File: src/rtl/ht_pkg.sv
// ============================================================================
// Module   : ht_pkg
// Purpose  : Shared types and default sizing for the ht datapath scheduler.
// Revision : 1.0 - initial release
// ============================================================================
`default_nettype none

package ht_pkg;

  localparam int HT_NREQ  = 4;
  localparam int HT_LAT   = 4;
  // Tag field is sized generously; instances use the low IDX_W bits.
  localparam int HT_TAG_W = 8;

  typedef enum logic [1:0] {
    ST_IDLE  = 2'd0,
    ST_RUN   = 2'd1,
    ST_DRAIN = 2'd2
  } ht_state_e;

  typedef struct packed {
    logic                valid;
    logic [HT_TAG_W-1:0] tag;
  } ht_entry_t;

endpackage

`default_nettype wire

File: src/rtl/ht_sched_if.sv
// ============================================================================
// Module   : ht_sched_if
// Purpose  : Requester handshake and datapath issue/result signals.
// Revision : 1.0 - initial release
// ============================================================================
`default_nettype none

interface ht_sched_if
  import ht_pkg::*;
#(
  parameter int NREQ  = HT_NREQ,
  parameter int IDX_W = $clog2(NREQ)
);

  logic [NREQ-1:0]  req_valid;
  logic [NREQ-1:0]  req_ready;
  logic             ht_start;
  logic [IDX_W-1:0] ht_sel;
  logic             res_valid;
  logic [IDX_W-1:0] res_tag;

  modport master (
    output req_valid,
    input  req_ready, ht_start, ht_sel, res_valid, res_tag
  );

  modport slave (
    input  req_valid,
    output req_ready, ht_start, ht_sel, res_valid, res_tag
  );

endinterface

`default_nettype wire

File: src/rtl/ht_rr_arb.sv
// ============================================================================
// Module   : ht_rr_arb
// Purpose  : Round-robin one-hot arbiter; search begins at index ptr.
// Revision : 1.0 - initial release
// ============================================================================
`default_nettype none

module ht_rr_arb #(
  parameter int NREQ  = 4,
  parameter int IDX_W = 2
) (
  input  wire logic [NREQ-1:0]  req,
  input  wire logic [IDX_W-1:0] ptr,
  output logic      [NREQ-1:0]  gnt
);

  logic [IDX_W:0]   sum;
  logic [IDX_W-1:0] idx;
  logic             found;

  always_comb begin
    gnt   = '0;
    found = 1'b0;
    sum   = '0;
    idx   = '0;
    for (int k = 0; k < NREQ; k++) begin
      // Wrap ptr+k into 0..NREQ-1 without relying on a power-of-two NREQ.
      sum = {1'b0, ptr} + (IDX_W+1)'(k);
      if (sum >= (IDX_W+1)'(NREQ)) begin
        sum = sum - (IDX_W+1)'(NREQ);
      end
      idx = sum[IDX_W-1:0];
      if (!found && req[idx]) begin
        gnt[idx] = 1'b1;
        found    = 1'b1;
      end
    end
  end

endmodule

`default_nettype wire

File: src/rtl/ht_sched.sv
// ============================================================================
// Module   : ht_sched
// Purpose  : Round-robin job scheduler for a fixed-latency ht datapath.
//            Optional per-requester issue counters: HT_SCHED_STATS_EN.
// Revision : 1.0 - initial release
// ============================================================================
`default_nettype none

module ht_sched
  import ht_pkg::*;
#(
  parameter int NREQ  = HT_NREQ,
  parameter int LAT   = HT_LAT,
  parameter int IDX_W = $clog2(NREQ)
) (
  input  wire logic clk,
  input  wire logic rst,
  input  wire logic en,
  input  wire logic pipe_mode,
  ht_sched_if.slave bus,
  output logic      busy,
  output logic      over
`ifdef HT_SCHED_STATS_EN
  ,
  output logic [NREQ-1:0][15:0] stat_cnt
`endif
);

  localparam int CNT_W = $clog2(LAT+1);

  ht_state_e        state_q, state_d;
  logic [IDX_W-1:0] ptr_q, ptr_d;
  logic [CNT_W-1:0] cnt_q, cnt_d;
  ht_entry_t        pipe_q [LAT];
  ht_entry_t        pipe_d [LAT];

  logic [NREQ-1:0]  arb_gnt;
  logic [NREQ-1:0]  ready;
  logic [IDX_W-1:0] sel;
  logic             any_req;
  logic             cnt_free;
  logic             grant_ok;
  logic             issue;
  logic             done;

  ht_rr_arb #(
    .NREQ  (NREQ),
    .IDX_W (IDX_W)
  ) u_arb (
    .req (bus.req_valid),
    .ptr (ptr_q),
    .gnt (arb_gnt)
  );

  // Grant, issue, tag pipeline and in-flight accounting.
  always_comb begin
    any_req  = |bus.req_valid;
    done     = pipe_q[LAT-1].valid && !rst;
    // In serial mode a slot frees up on the same cycle the last result leaves.
    cnt_free = (cnt_q == '0) || ((cnt_q == CNT_W'(1)) && done);
    // Every state may grant once en and a request are seen together.
    grant_ok = !rst && en && any_req && (pipe_mode || cnt_free);
    ready    = grant_ok ? arb_gnt : '0;
    issue    = |(bus.req_valid & ready);

    sel = '0;
    for (int i = 0; i < NREQ; i++) begin
      if (ready[i]) begin
        sel = IDX_W'(i);
      end
    end

    ptr_d = ptr_q;
    if (issue) begin
      ptr_d = (sel == IDX_W'(NREQ-1)) ? '0 : sel + IDX_W'(1);
    end

    pipe_d[0].valid = issue;
    pipe_d[0].tag   = HT_TAG_W'(sel);
    for (int i = 1; i < LAT; i++) begin
      pipe_d[i] = pipe_q[i-1];
    end

    cnt_d = cnt_q;
    if (issue && !done) begin
      cnt_d = cnt_q + CNT_W'(1);
    end else if (!issue && done) begin
      cnt_d = cnt_q - CNT_W'(1);
    end
  end

  always_comb begin
    state_d = state_q;
    unique case (state_q)
      ST_IDLE: begin
        if (en && any_req) state_d = ST_RUN;
      end
      ST_RUN: begin
        if (cnt_d == '0)          state_d = ST_IDLE;
        else if (!en || !any_req) state_d = ST_DRAIN;
      end
      ST_DRAIN: begin
        if (en && any_req)        state_d = ST_RUN;
        else if (cnt_d == '0)     state_d = ST_IDLE;
      end
      default: state_d = ST_IDLE;
    endcase
  end

  always_ff @(posedge clk) begin
    if (rst) begin
      state_q <= ST_IDLE;
      ptr_q   <= '0;
      cnt_q   <= '0;
      for (int i = 0; i < LAT; i++) begin
        pipe_q[i] <= '0;
      end
    end else begin
      state_q <= state_d;
      ptr_q   <= ptr_d;
      cnt_q   <= cnt_d;
      pipe_q  <= pipe_d;
    end
  end

  assign bus.req_ready = ready;
  assign bus.ht_start  = issue;
  assign bus.ht_sel    = sel;
  assign bus.res_valid = done;
  assign bus.res_tag   = pipe_q[LAT-1].tag[IDX_W-1:0];
  assign busy          = (cnt_q != '0);
  assign over          = done && !issue && (cnt_q == CNT_W'(1));

`ifdef HT_SCHED_STATS_EN
  logic [NREQ-1:0][15:0] stat_q, stat_d;

  always_comb begin
    stat_d = stat_q;
    if (issue && (stat_q[sel] != 16'hFFFF)) begin
      stat_d[sel] = stat_q[sel] + 16'd1;
    end
  end

  always_ff @(posedge clk) begin
    if (rst) stat_q <= '0;
    else     stat_q <= stat_d;
  end

  assign stat_cnt = stat_q;
`endif

endmodule

`default_nettype wire

File: src/flat_wrapper.sv
// flat-port wrapper written by rule: the top's interface ports become plain ports
module ht_sched_flat import ht_pkg::*;
#(
  parameter int NREQ  = HT_NREQ,
  parameter int LAT   = HT_LAT,
  parameter int IDX_W = $clog2(NREQ)
)
  (clk, rst, en, pipe_mode, busy, over, bus_req_valid, bus_req_ready, bus_ht_start, bus_ht_sel, bus_res_valid, bus_res_tag);
  ht_sched_if #(.NREQ(NREQ), .IDX_W(IDX_W)) bus_i ();
  input  wire logic clk;
  input  wire logic rst;
  input  wire logic en;
  input  wire logic pipe_mode;
  output logic busy;
  output logic over;
  input wire logic [$bits(bus_i.req_valid)-1:0] bus_req_valid;
  output wire logic [$bits(bus_i.req_ready)-1:0] bus_req_ready;
  output wire logic [$bits(bus_i.ht_start)-1:0] bus_ht_start;
  output wire logic [$bits(bus_i.ht_sel)-1:0] bus_ht_sel;
  output wire logic [$bits(bus_i.res_valid)-1:0] bus_res_valid;
  output wire logic [$bits(bus_i.res_tag)-1:0] bus_res_tag;
  assign bus_i.req_valid = bus_req_valid;
  assign bus_req_ready = bus_i.req_ready;
  assign bus_ht_start = bus_i.ht_start;
  assign bus_ht_sel = bus_i.ht_sel;
  assign bus_res_valid = bus_i.res_valid;
  assign bus_res_tag = bus_i.res_tag;
  ht_sched #(.NREQ(NREQ), .LAT(LAT), .IDX_W(IDX_W)) u_core (.clk(clk), .rst(rst), .en(en), .pipe_mode(pipe_mode), .bus(bus_i), .busy(busy), .over(over));
endmodule
File: config.mk
export PLATFORM = asap7
export DESIGN_NAME = ht_sched_flat
export DESIGN_NICKNAME = d
export VERILOG_FILES = /design/src/rtl/ht_pkg.sv /design/src/rtl/ht_sched_if.sv /design/src/rtl/ht_rr_arb.sv /design/src/rtl/ht_sched.sv /design/src/flat_wrapper.sv
export SDC_FILE = /design/constraint.sdc
export NUM_CORES = 1
export LEC_CHECK = 0
export ABC_AREA = 1
export BUFFER_PORTS_ARGS = -buffer_cell BUFx2_ASAP7_75t_R
export CAP_MARGIN = 5
export CORE_ASPECT_RATIO = 1.4
export CORE_UTILIZATION = 30
export CORNER = BC
export CTS_CLUSTER_DIAMETER = 15
export DETAILED_ROUTE_END_ITERATION = 10
export GPL_TIMING_DRIVEN = 1
export PLACE_DENSITY = 0.45
export SLEW_MARGIN = 15
export SYNTH_ARGS = -nofsm -noshare
export SYNTH_HDL_FRONTEND = slang
export SYNTH_HIERARCHICAL = 1
export SYNTH_MINIMUM_KEEP_SIZE = 0
export SYNTH_SLANG_ARGS = --single-unit
File: constraint.sdc
# times in ps, capacitances in fF
create_clock -name clk -period 615 [get_ports clk]
set_clock_uncertainty 20 [all_clocks]
set_input_delay 61.5 -clock clk [delete_from_list [all_inputs] [get_ports clk]]
set_output_delay 61.5 -clock clk [all_outputs]
set_load 1 [all_outputs]
==> metrics.yaml, run 1 <==
run_status: "completed"
synthDistinctLibCells: 21
gp_congestion: 0.5095
grt_start_max_net_pins: 17
syn_inst: 173
wl_m4_um: 15
cts_post_setup_buffers_inserted: 0
die_h_um: 11.81
hold_path.startpoint: "u_core/pipe_d[8]$_SDFF_PP0_"
via_count_of_the_first_global_routing_pass: 1308
final_core_utilization_pct: 35.03
dominantRegCellSynth: "DFFHQNx1_ASAP7_75t_R"
m2Wirelength_um: 134
async_reset_ff_share_pct: 0
cellLeakagePower_uw: 0.01360
die_w_um: 9.006
setup_tns_ps: 0
share_of_yosys_cell_area_claimed_by_the_top_area_cell_type_pct: 24.05
cts_htree_levels: 1
dp.final_hpwl_um: 303.5
timing.setup.critical_path_class: "reg2out"
drtIter0Drc: 6
core_area_um2: 67.71
cellPowerDensity_nw_per_um2: 9636
postSynthRegisterBits: 17
antenna_cells_inserted: 0
cellInternalPower_uw: 118.4
worst_ep_arrival_time_ps: 366
hold_class: "reg2reg"
yosys_warnings: 34
p_seq_share_pct: 25.4
vias: 1288
first_pass_iters: 2
netlist_area_um2: 20.62
layout.nets: 197
gr-total-overflow: 0
timing.hold.worst_path_depth: 1
worstSkewPairLatency_ps: 34
first_pass_grt_wire_length_um: 590
worst_setup_path_end_kind: "output port"
critical_path_peak_fanout: 16
synth_top_area_cell: "DFFHQNx1_ASAP7_75t_R"
sw_frac_of_total_pct: 48.21
worst_setup_start_kind: "register"
top_level_ports: 20
drt-wirelength-per-cell_um: 1.358
p_comb_share_pct: 60.5
flop2flop_setup_slack_ps: 220
timing.final.crit_period_ps: 447.7
fillCellCount: 356
maxClockFrequency_ghz: 2.233
slew_viol_final: 0
yosys-top-cells-count: "NOR2x1_ASAP7_75t_R, INVx1_ASAP7_75t_R, NAND2x1_ASAP7_75t_R, DFFHQNx1_ASAP7_75t_R, NAND3x1_ASAP7_75t_R"
via_per_inst: 4.954
rr_worst_depth: 16
post_cts_hold_buffer_count: 0
timing.critical_path.from: "u_core/ptr_q[0]$_SDFFE_PP0P_"
drt_wl_total_um: 353
setup_violations: 0
drive_gt1_share_pct: 22.34
timing_hold_violations_final: 0
number_of_resized_instances_in_the_post_cts_repair_step: 0
num_rows: 36
synth.yosys.seq_area_share_pct: 24.05
final_min_period_over_clock_period_pct: 72.80
max_slew_margin_pct: 68.11
m3_wire_length_um: 187
syn_nets: 181
synth.top_cells.by_area: "DFFHQNx1_ASAP7_75t_R, NOR2x1_ASAP7_75t_R, NAND3x1_ASAP7_75t_R"
setup_repair_after_global_routing_missed_its_margin: "false"
drt_drc_violations_left: 0
power.share.clock_pct: 14.0
initial_core_util_pct: 30.45
place.port_buffers: 19
worst_setup_hold_path_clk_slew_ps: 24
ant_nets: 0
synthesis_to_finish_area_growth_pct: 15.06
cts.path.max_buffers: 2
regToRegStartpoint: "u_core/ptr_q[0]$_SDFFE_PP0P_"
vdd.ir_drop.worst_mv: 1.404
tritoncts_buffer_count: 3
worst_slew_pin_slew_ps: 102.0
design.die.area_um2: 106.3
tritoncts: "done"
critPathRequiredTime_ps: 534
numClockSinks: 17
switchingPower_uw: 110.2
clock_root_buffer: "BUFx2_ASAP7_75t_R"
global_route.usage.total_pct: 4.446
cap_viol_max_count: 0
synthMostInstantiatedCell: "NOR2x1_ASAP7_75t_R"
syn-mean-instance-area_um2: 0.1192
power groups by stage:
stage,sequential [µW],combinational [µW],clock [µW]
final,58.1,138,32.1
after CTS,58.2,140,32.8
after floorplan,59.7,128,0
after detailed placement,60.0,140,0
after global placement,60.0,139,0
after global routing,58.6,146,33.9
critical path, cell delays in order, from the launching register on:
cell	delay, ps
DFFHQNx1_ASAP7_75t_R	39
INVx1_ASAP7_75t_R	40
INVx1_ASAP7_75t_R	39
NOR2x1_ASAP7_75t_R	20
NOR2x1_ASAP7_75t_R	15
NAND2x1_ASAP7_75t_R	9
NAND2x1_ASAP7_75t_R	13
NOR2x2_ASAP7_75t_R	23
NAND3x1_ASAP7_75t_R	18
NAND3x1_ASAP7_75t_R	12
INVx1_ASAP7_75t_R	19
NOR3x1_ASAP7_75t_R	17
NOR2x1_ASAP7_75t_R	24
NAND2x1_ASAP7_75t_R	19
BUFx2_ASAP7_75t_R	19
sequential cells by signal, indices dropped and copies added (netlist names):
| signal | cells |
|---|---|
| u_core/cnt_q | 3 |
| u_core/ptr_q | 2 |
| u_core/bus.res_tag | 2 |
| u_core/pipe_d | 9 |
| u_core/pipe_q | 1 |
cells in the final DEF (no fill, tap or decap), drive strengths merged:
cell type and instances:
OA211 1, AO21 5, INV 25, AOI21 11, XOR2 3, XNOR2 1
NAND3 16, NOR2 40, NOR3 4, AND2 6, DFFHQN 17, AO22 1
OAI21 10, NAND2 21, AND3 4, BUF 23
path summary, 6_finish.rpt:
check / end
worst min register to register: u_core/pipe_q[8]$_SDFF_PP0_
worst max register to register: u_core/cnt_q[1]$_SDFFE_PP0P_
worst max-delay path: bus_ht_start
worst min-delay path: u_core/pipe_q[8]$_SDFF_PP0_
per-stage QoR:
| stage | hold slack, ps | setup WS (ps) | cells | area (µm²) | total power [µW] |
|---|---|---|---|---|---|
| CTS | 12.70 | 166.5 | 260 | 23.72 | 230.9 |
| global route | 14.25 | 146.7 | 260 | 23.72 | 238.7 |
| finish | 12.14 | 167.3 | 260 | 23.72 | 228.6 |
| global placement | 12.98 | 214.8 | 256 | 23.27 | 198.5 |
| floorplan | 12.56 | 277.4 | 173 | 20.62 | 187.6 |
| detailed placement | 13.16 | 207.2 | 256 | 23.27 | 199.9 |
cell families after synthesis:
kind of cell | count (synthesis) | share of synthesized area [%]
buffers and inverters | 33 | 9.335
DFF | 17 | 24.05
AOI/OAI and AO/OA | 28 | 15.21
and+or+nand+nor | 91 | 48.23
xor gates and xnor gates | 4 | 3.182
layer usage:
metal / track usage [%] / vias up / part of all wire, %
M7: 0 / - / 0
M6: 0 / 0 / 0
M5: 1.852 / 0 / 4.2
M4: 0.7146 / 15 / 4.2
M3: 10.10 / 40 / 53
M2: 8.755 / 666 / 38
M1: - / 567 / -
cell type report:
| cell class | count | area (µm²) | area share (%) |
|---|---|---|---|
| multi-input cells | 123 | 13.73 | 57.90 |
| flip-flops and latches | 17 | 4.957 | 20.90 |
| well taps | 72 | 2.100 | 8.851 |
| repair buffers | 19 | 1.385 | 5.839 |
| inverters | 25 | 1.094 | 4.610 |
| clock buffers | 4 | 0.4520 | 1.905 |
No activity file was read; power rests on OpenSTA's default activity.
==> run 2, diff against run 1 <==
--- a/config.mk
+++ b/config.mk
@@ -14,7 +14,7 @@
 export CTS_CLUSTER_DIAMETER = 15
 export DETAILED_ROUTE_END_ITERATION = 10
 export GPL_TIMING_DRIVEN = 1
-export PLACE_DENSITY = 0.45
+export PLACE_DENSITY = 0.46
 export SLEW_MARGIN = 15
 export SYNTH_ARGS = -nofsm -noshare
 export SYNTH_HDL_FRONTEND = slang
==> constraint.sdc (replaced) <==
# times in ps, capacitances in fF
create_clock -name clk -period 390 [get_ports clk]
set_clock_uncertainty 20 [all_clocks]
set_input_delay 39 -clock clk [delete_from_list [all_inputs] [get_ports clk]]
set_output_delay 39 -clock clk [all_outputs]
set_load 1 [all_outputs]
==> run 2 against run 1 <==
Effect of this change:
- register-to-register slack got worse by 170 ps
- cell count increased by 1.2%
- die area unchanged
- largest cell class unchanged
- highest routed layer unchanged
==> metrics.yaml, run 2 (synthesized netlist as in run 1, its figures left out) <==
run_status: "completed"
numClockSinks: 17
worst_setup_path_end_kind: "output port"
die_h_um: 11.81
m3_wire_length_um: 192
drt_wl_total_um: 350
timing.setup.critical_path_class: "reg2out"
drtIter0Drc: 21
final_common_cell: "NOR2x1_ASAP7_75t_R"
clock_root_buffer: "BUFx2_ASAP7_75t_R"
hold_class: "in2reg"
cellPowerDensity_nw_per_um2: 15230
design.die.area_um2: 106.3
final_core_utilization_pct: 35.66
via_per_inst: 5.034
core_area_um2: 67.71
setup_violations: 0
drt_drc_violations_left: 0
cap_viol_max_count: 0
worst_setup_start_kind: "register"
slew_viol_final: 0
initial_core_util_pct: 30.45
timing_hold_violations_final: 0
tritoncts_buffer_count: 3
maxClockFrequency_ghz: 2.667
antenna_cells_inserted: 0
cts_htree_levels: 1
tritoncts: "done"
num_rows: 36
top_level_ports: 20
rr_worst_depth: 16
fillCellCount: 349
final_min_period_over_clock_period_pct: 96.13
dp.final_hpwl_um: 297.7
worst_hold_slack_ps: 10.99
cellLeakagePower_uw: 0.01406
place.port_buffers: 19
regToRegStartpoint: "u_core/ptr_q[0]$_SDFFE_PP0P_"
drive_gt1_share_pct: 26.18
flop2flop_setup_slack_ps: 52
wl_m4_um: 14
setup_ws_ps: 15.09
m2Wirelength_um: 129
via_count_of_the_first_global_routing_pass: 1345
worst_ep_arrival_time_ps: 316
synthesis_to_finish_area_growth_pct: 17.12
mostFrequentLayoutCells: "NOR2x1_ASAP7_75t_R, BUFx2_ASAP7_75t_R, INVx1_ASAP7_75t_R, NAND2x1_ASAP7_75t_R, DFFHQNx1_ASAP7_75t_R"
setup_tns_ps: 0
gp_congestion: 0.5252
max_slew_margin_pct: 67.29
vdd.ir_drop.worst_mv: 1.849
timing.critical_path.from: "u_core/ptr_q[0]$_SDFFE_PP0P_"
die_w_um: 9.006
drt-wirelength-per-cell_um: 1.331
largest_reg_flops: 9
critPathCapture: "bus_ht_start"
first_pass_grt_wire_length_um: 589
worst_setup_hold_path_clk_slew_ps: 24
vias: 1324
setup_repair_after_global_routing_missed_its_margin: "false"
timing.final.crit_period_ps: 374.9
cts.path.max_buffers: 2
layout.nets: 200
worstSkewPairLatency_ps: 34
grt_start_max_net_pins: 11
gr-total-overflow: 0
first_pass_iters: 2
worst_slew_pin_slew_ps: 104.7
dp_slack_ps: 33.80
ant_nets: 0
regToRegEndpoint: "u_core/cnt_q[1]$_SDFFE_PP0P_"
global_route.usage.total_pct: 4.446
critPathRequiredTime_ps: 331
critical_path_peak_fanout: 10
[run 2: worst min path at each step]
stage,start,end,cells past startpoint
2_1_floorplan,u_core/pipe_d[9]$_SDFF_PP0_,u_core/pipe_d[0]$_SDFF_PP0_,1
3_3_place_gp,u_core/pipe_d[19]$_SDFF_PP0_,u_core/pipe_d[10]$_SDFF_PP0_,1
3_5_place_dp,u_core/pipe_d[18]$_SDFF_PP0_,u_core/pipe_d[9]$_SDFF_PP0_,1
4_1_cts,rst,u_core/bus.res_tag[0]$_SDFF_PP0_,3
5_1_grt,rst,u_core/bus.res_tag[0]$_SDFF_PP0_,3
6_report,rst,u_core/pipe_d[0]$_SDFF_PP0_,3
[run 2: worst max-delay path, cell delays in order (launching register included)]
cell	delay (ps)
DFFHQNx1_ASAP7_75t_R	41
INVx2_ASAP7_75t_R	16
BUFx6f_ASAP7_75t_R	20
XNOR2x2_ASAP7_75t_R	31
NAND2x1_ASAP7_75t_R	13
NAND2x1_ASAP7_75t_R	11
NOR2x2_ASAP7_75t_R	23
NAND3x1_ASAP7_75t_R	13
NAND3x1_ASAP7_75t_R	15
INVx1_ASAP7_75t_R	19
NOR3x1_ASAP7_75t_R	16
NOR2x2_ASAP7_75t_R	19
NAND2x1_ASAP7_75t_R	22
BUFx2_ASAP7_75t_R	19
[run 2: report_power, final]
group / internal, µW / switching (µW) / total (µW)
sequential: 85.0 / 7.26 / 92.3
combinational: 78.0 / 147 / 225
clock: 27.7 / 22.6 / 50.4
[run 2: timing repair]
action	CTS	global route
endpoints found under the hold margin	6	0
gates cloned	0	0
setup endpoints to repair	1	2
setup buffers	0	0
hold buffers	1	0
gates resized for setup	2	3
pin swaps	0	0
[run 2: cell type report]
cell class / count / area [µm²] / area share [%]
multi-input cells: 123 / 13.79 / 57.13
inverters: 25 / 1.152 / 4.771
clock buffers: 4 / 0.4520 / 1.872
well taps: 72 / 2.100 / 8.696
flip-flops and latches: 17 / 4.957 / 20.53
repair buffers: 22 / 1.691 / 7.005
[run 2: per-stage QoR]
step           instances  instance area [µm²]  total power (µW)
2_1_floorplan        173                20.62             295.9
3_3_place_gp         258                23.50             318.3
3_5_place_dp         258                23.50             320.0
4_1_cts              263                24.06             369.6
5_1_grt              263                24.14             382.5
6_report             263                24.14             367.6
[run 2: metal layers]
| metal | GRT usage, % | up-vias | share of wire [%] |
|---|---|---|---|
| M1 | - | 573 | - |
| M6 | 0 | 0 | 0 |
| M2 | 8.366 | 701 | 37 |
| M4 | 0.9131 | 11 | 4.0 |
| M7 | 0 | - | 0 |
| M5 | 2.053 | 0 | 4.0 |
| M3 | 10.13 | 39 | 55 |
==> run 3, diff against run 2 <==
--- a/config.mk
+++ b/config.mk
@@ -5,7 +5,6 @@
 export SDC_FILE = /design/constraint.sdc
 export NUM_CORES = 1
 export LEC_CHECK = 0
-export ABC_AREA = 1
 export BUFFER_PORTS_ARGS = -buffer_cell BUFx2_ASAP7_75t_R
 export CAP_MARGIN = 5
 export CORE_ASPECT_RATIO = 1.4
@@ -14,7 +13,7 @@
 export CTS_CLUSTER_DIAMETER = 15
 export DETAILED_ROUTE_END_ITERATION = 10
 export GPL_TIMING_DRIVEN = 1
-export PLACE_DENSITY = 0.46
+export PLACE_DENSITY = 0.47
 export SLEW_MARGIN = 15
 export SYNTH_ARGS = -nofsm -noshare
 export SYNTH_HDL_FRONTEND = slang
==> run 3 against run 2 <==
Effect of this change:
- count of clock-buffer cells in the layout did not move
- cell area fell by 27%
- sequential share of layout area rose by 7.6 points
- non-clock buffer count fell by 3
- cell count decreased by 28%
- sequential power down 22%
- critical endpoint is now over
- largest cell class unchanged
- largest power group is now registers
==> metrics.yaml, run 3 <==
run_status: "completed"
dominantRegCellSynth: "DFFHQNx1_ASAP7_75t_R"
setup_ws_ps: 83.75
num_rows: 30
drt-wirelength-per-cell_um: 1.280
fillCellCount: 260
timing.setup.critical_path_class: "reg2out"
drt_drc_violations_left: 0
synthesis_to_finish_area_growth_pct: 17.87
worst_slew_pin_slew_ps: 62.68
number_of_resized_instances_in_the_post_cts_repair_step: 0
place.port_buffers: 19
max_slew_margin_pct: 80.41
global_route.usage.total_pct: 3.826
crit_path_cell_trace: "INVx1, OAI21x1, OA211x2, AO22x1, AOI221x1, OR3x2, AND4x1, BUFx2"
cpMaxStageDelayCell: "DFFHQNx1_ASAP7_75t_R"
gr-total-overflow: 0
setup_repair_after_global_routing_missed_its_margin: "false"
dp_slack_ps: 117.7
syn-mean-instance-area_um2: 0.1287
final_common_cell: "BUFx2_ASAP7_75t_R"
grt_start_max_net_pins: 12
synthDistinctLibCells: 40
yosys-top-cells-count: "DFFHQNx1_ASAP7_75t_R, INVx1_ASAP7_75t_R, NOR2x1_ASAP7_75t_R, AND2x2_ASAP7_75t_R, AND3x1_ASAP7_75t_R"
share_of_yosys_cell_area_claimed_by_the_top_area_cell_type_pct: 33.20
antenna_cells_inserted: 0
critical_path.max_stage_delay_ps: 37
netlist_area_um2: 14.93
slew_viol_final: 0
critical_path_peak_fanout: 8
setup_tns_ps: 0
final_min_period_over_clock_period_pct: 78.53
p_seq_share_pct: 39.8
async_reset_ff_share_pct: 0
timing.final.crit_period_ps: 306.3
timing.hold.worst_path_depth: 2
worstSkewPairLatency_ps: 34
yosys_warnings: 34
rr_worst_depth: 9
cap_viol_max_count: 0
timing_hold_violations_final: 0
synth_top_area_cell: "DFFHQNx1_ASAP7_75t_R"
die_w_um: 7.962
worst_ep_arrival_time_ps: 247
vias: 969
cellPowerDensity_nw_per_um2: 10270
worst_setup_start_kind: "register"
clock_root_buffer: "BUFx2_ASAP7_75t_R"
numClockSinks: 17
dp.final_hpwl_um: 200.7
worst_setup_path_end_kind: "output port"
synth.yosys.seq_area_share_pct: 33.20
syn_inst: 116
via_per_inst: 5.127
postSynthRegisterBits: 17
sw_frac_of_total_pct: 26.29
synthMostInstantiatedCell: "DFFHQNx1_ASAP7_75t_R"
ant_nets: 0
drt_wl_total_um: 242
switchingPower_uw: 47.54
first_pass_iters: 3
hold_class: "in2reg"
cellLeakagePower_uw: 0.01058
die_h_um: 10.35
final_cells: 189
cts_htree_levels: 1
layout.nets: 138
via_count_of_the_first_global_routing_pass: 951
gp_congestion: 0.4887
p_comb_share_pct: 22.7
drtIter0Drc: 19
drive_gt1_share_pct: 43.41
report.power.total_uw: 180.8
tritoncts_buffer_count: 3
setup_violations: 0
synth.top_cells.by_area: "DFFHQNx1_ASAP7_75t_R, NOR2x1_ASAP7_75t_R, AND2x2_ASAP7_75t_R"
cellInternalPower_uw: 133.3
power.share.clock_pct: 37.5
critPathRequiredTime_ps: 331
core_area_um2: 47.68
dpl.cell_count: 185
maxClockFrequency_ghz: 3.265
cts_post_setup_buffers_inserted: 0
initial_core_util_pct: 31.31
syn_nets: 124
tritoncts: "done"
vdd.ir_drop.worst_mv: 4.902
cts.path.max_buffers: 2
top_level_ports: 20
mostFrequentLayoutCells: "BUFx2_ASAP7_75t_R, DFFHQNx1_ASAP7_75t_R, INVx1_ASAP7_75t_R, NOR2x1_ASAP7_75t_R, AND2x2_ASAP7_75t_R"
largest_reg_flops: 9
worst_setup_hold_path_clk_slew_ps: 25
first_pass_grt_wire_length_um: 395
post_cts_hold_buffer_count: 0
design.die.area_um2: 82.38
run 3: changes by cell type after synthesis, sizes merged, moves of 3 or more:
cell   delta
OAI21     -7
OR2       +4
NAND3    -15
OA21      +4
AOI21     -9
NAND2    -17
XOR2      -3
AND4      +3
NOR2     -29
AND3      +5
NOR3      -4
INV       -8
run 3: critical path, delay by kind of cell, from the launching register on:
family          cells  cell delay, ps
compound gates      4              85
buf+inv             2              44
flops               1              37
simple gates        2              45
run 3: layout make-up:
| type | instances | area, µm² | share of cell area [%] |
|---|---|---|---|
| clock buffers | 4 | 0.6561 | 3.728 |
| flip-flops and latches | 17 | 4.957 | 28.17 |
| inverters | 17 | 0.8894 | 5.054 |
| repair buffers | 19 | 1.385 | 7.871 |
| well taps | 60 | 1.750 | 9.942 |
| multi-input cells | 72 | 7.961 | 45.24 |
run 3: kinds of logic (layout without fill, tap and decap cells):
group / count (synthesis) / in the layout / share of synthesized area, %
AO/OA/AOI/OAI: 26 / 26 / 21.97
buffers and inverters: 27 / 40 / 13.48
XOR/XNOR: 1 / 1 / 1.172
AND/OR/NAND/NOR: 45 / 45 / 30.18
flip-flops: 17 / 17 / 33.20
run 3: path summary, 6_finish.rpt:
check / end / startpoint / slack [ps]
worst max-delay path: over / u_core/ptr_q[1]$_SDFFE_PP0P_ / 84
worst max register to register: u_core/cnt_q[0]$_SDFFE_PP0P_ / u_core/ptr_q[1]$_SDFFE_PP0P_ / 141
worst min-delay path: u_core/pipe_d[8]$_SDFF_PP0_ / rst / 9
worst min register to register: u_core/pipe_d[17]$_SDFF_PP0_ / u_core/pipe_d[26]$_SDFF_PP0_ / 12
run 3: per-stage QoR:
step / util, % / cell area, µm² / hold WS (ps)
after floorplan: - / 14.93 / 12.59
after global placement: 35.54 / 16.94 / 12.93
after detailed placement: 35.54 / 16.94 / 13.08
after CTS: 36.91 / 17.60 / 8.168
after global routing: 36.91 / 17.60 / 7.346
final: 36.91 / 17.60 / 8.519
run 3: metal layers:
layer  wire, µm  up-vias  GRT usage (%)  share of wire (%)
M3          126       35          7.681                 52
M6            0        0              0                  0
M4           16       12          1.264                6.6
M1            -      411              -                  -
M5           13        0          2.452                5.4
M2           86      511          7.255                 36
M7            0        -              0                  0
run 3: power groups by stage:
| stage | Sequential [µW] | Combinational (µW) | Clock (µW) |
|---|---|---|---|
| after floorplan | 74.6 | 37.0 | 0 |
| after global placement | 74.8 | 40.8 | 0 |
| after detailed placement | 74.8 | 41.2 | 0 |
| after CTS | 72.1 | 41.3 | 68.8 |
| after global routing | 72.3 | 43.0 | 70.8 |
| final | 72.0 | 41.0 | 67.8 |
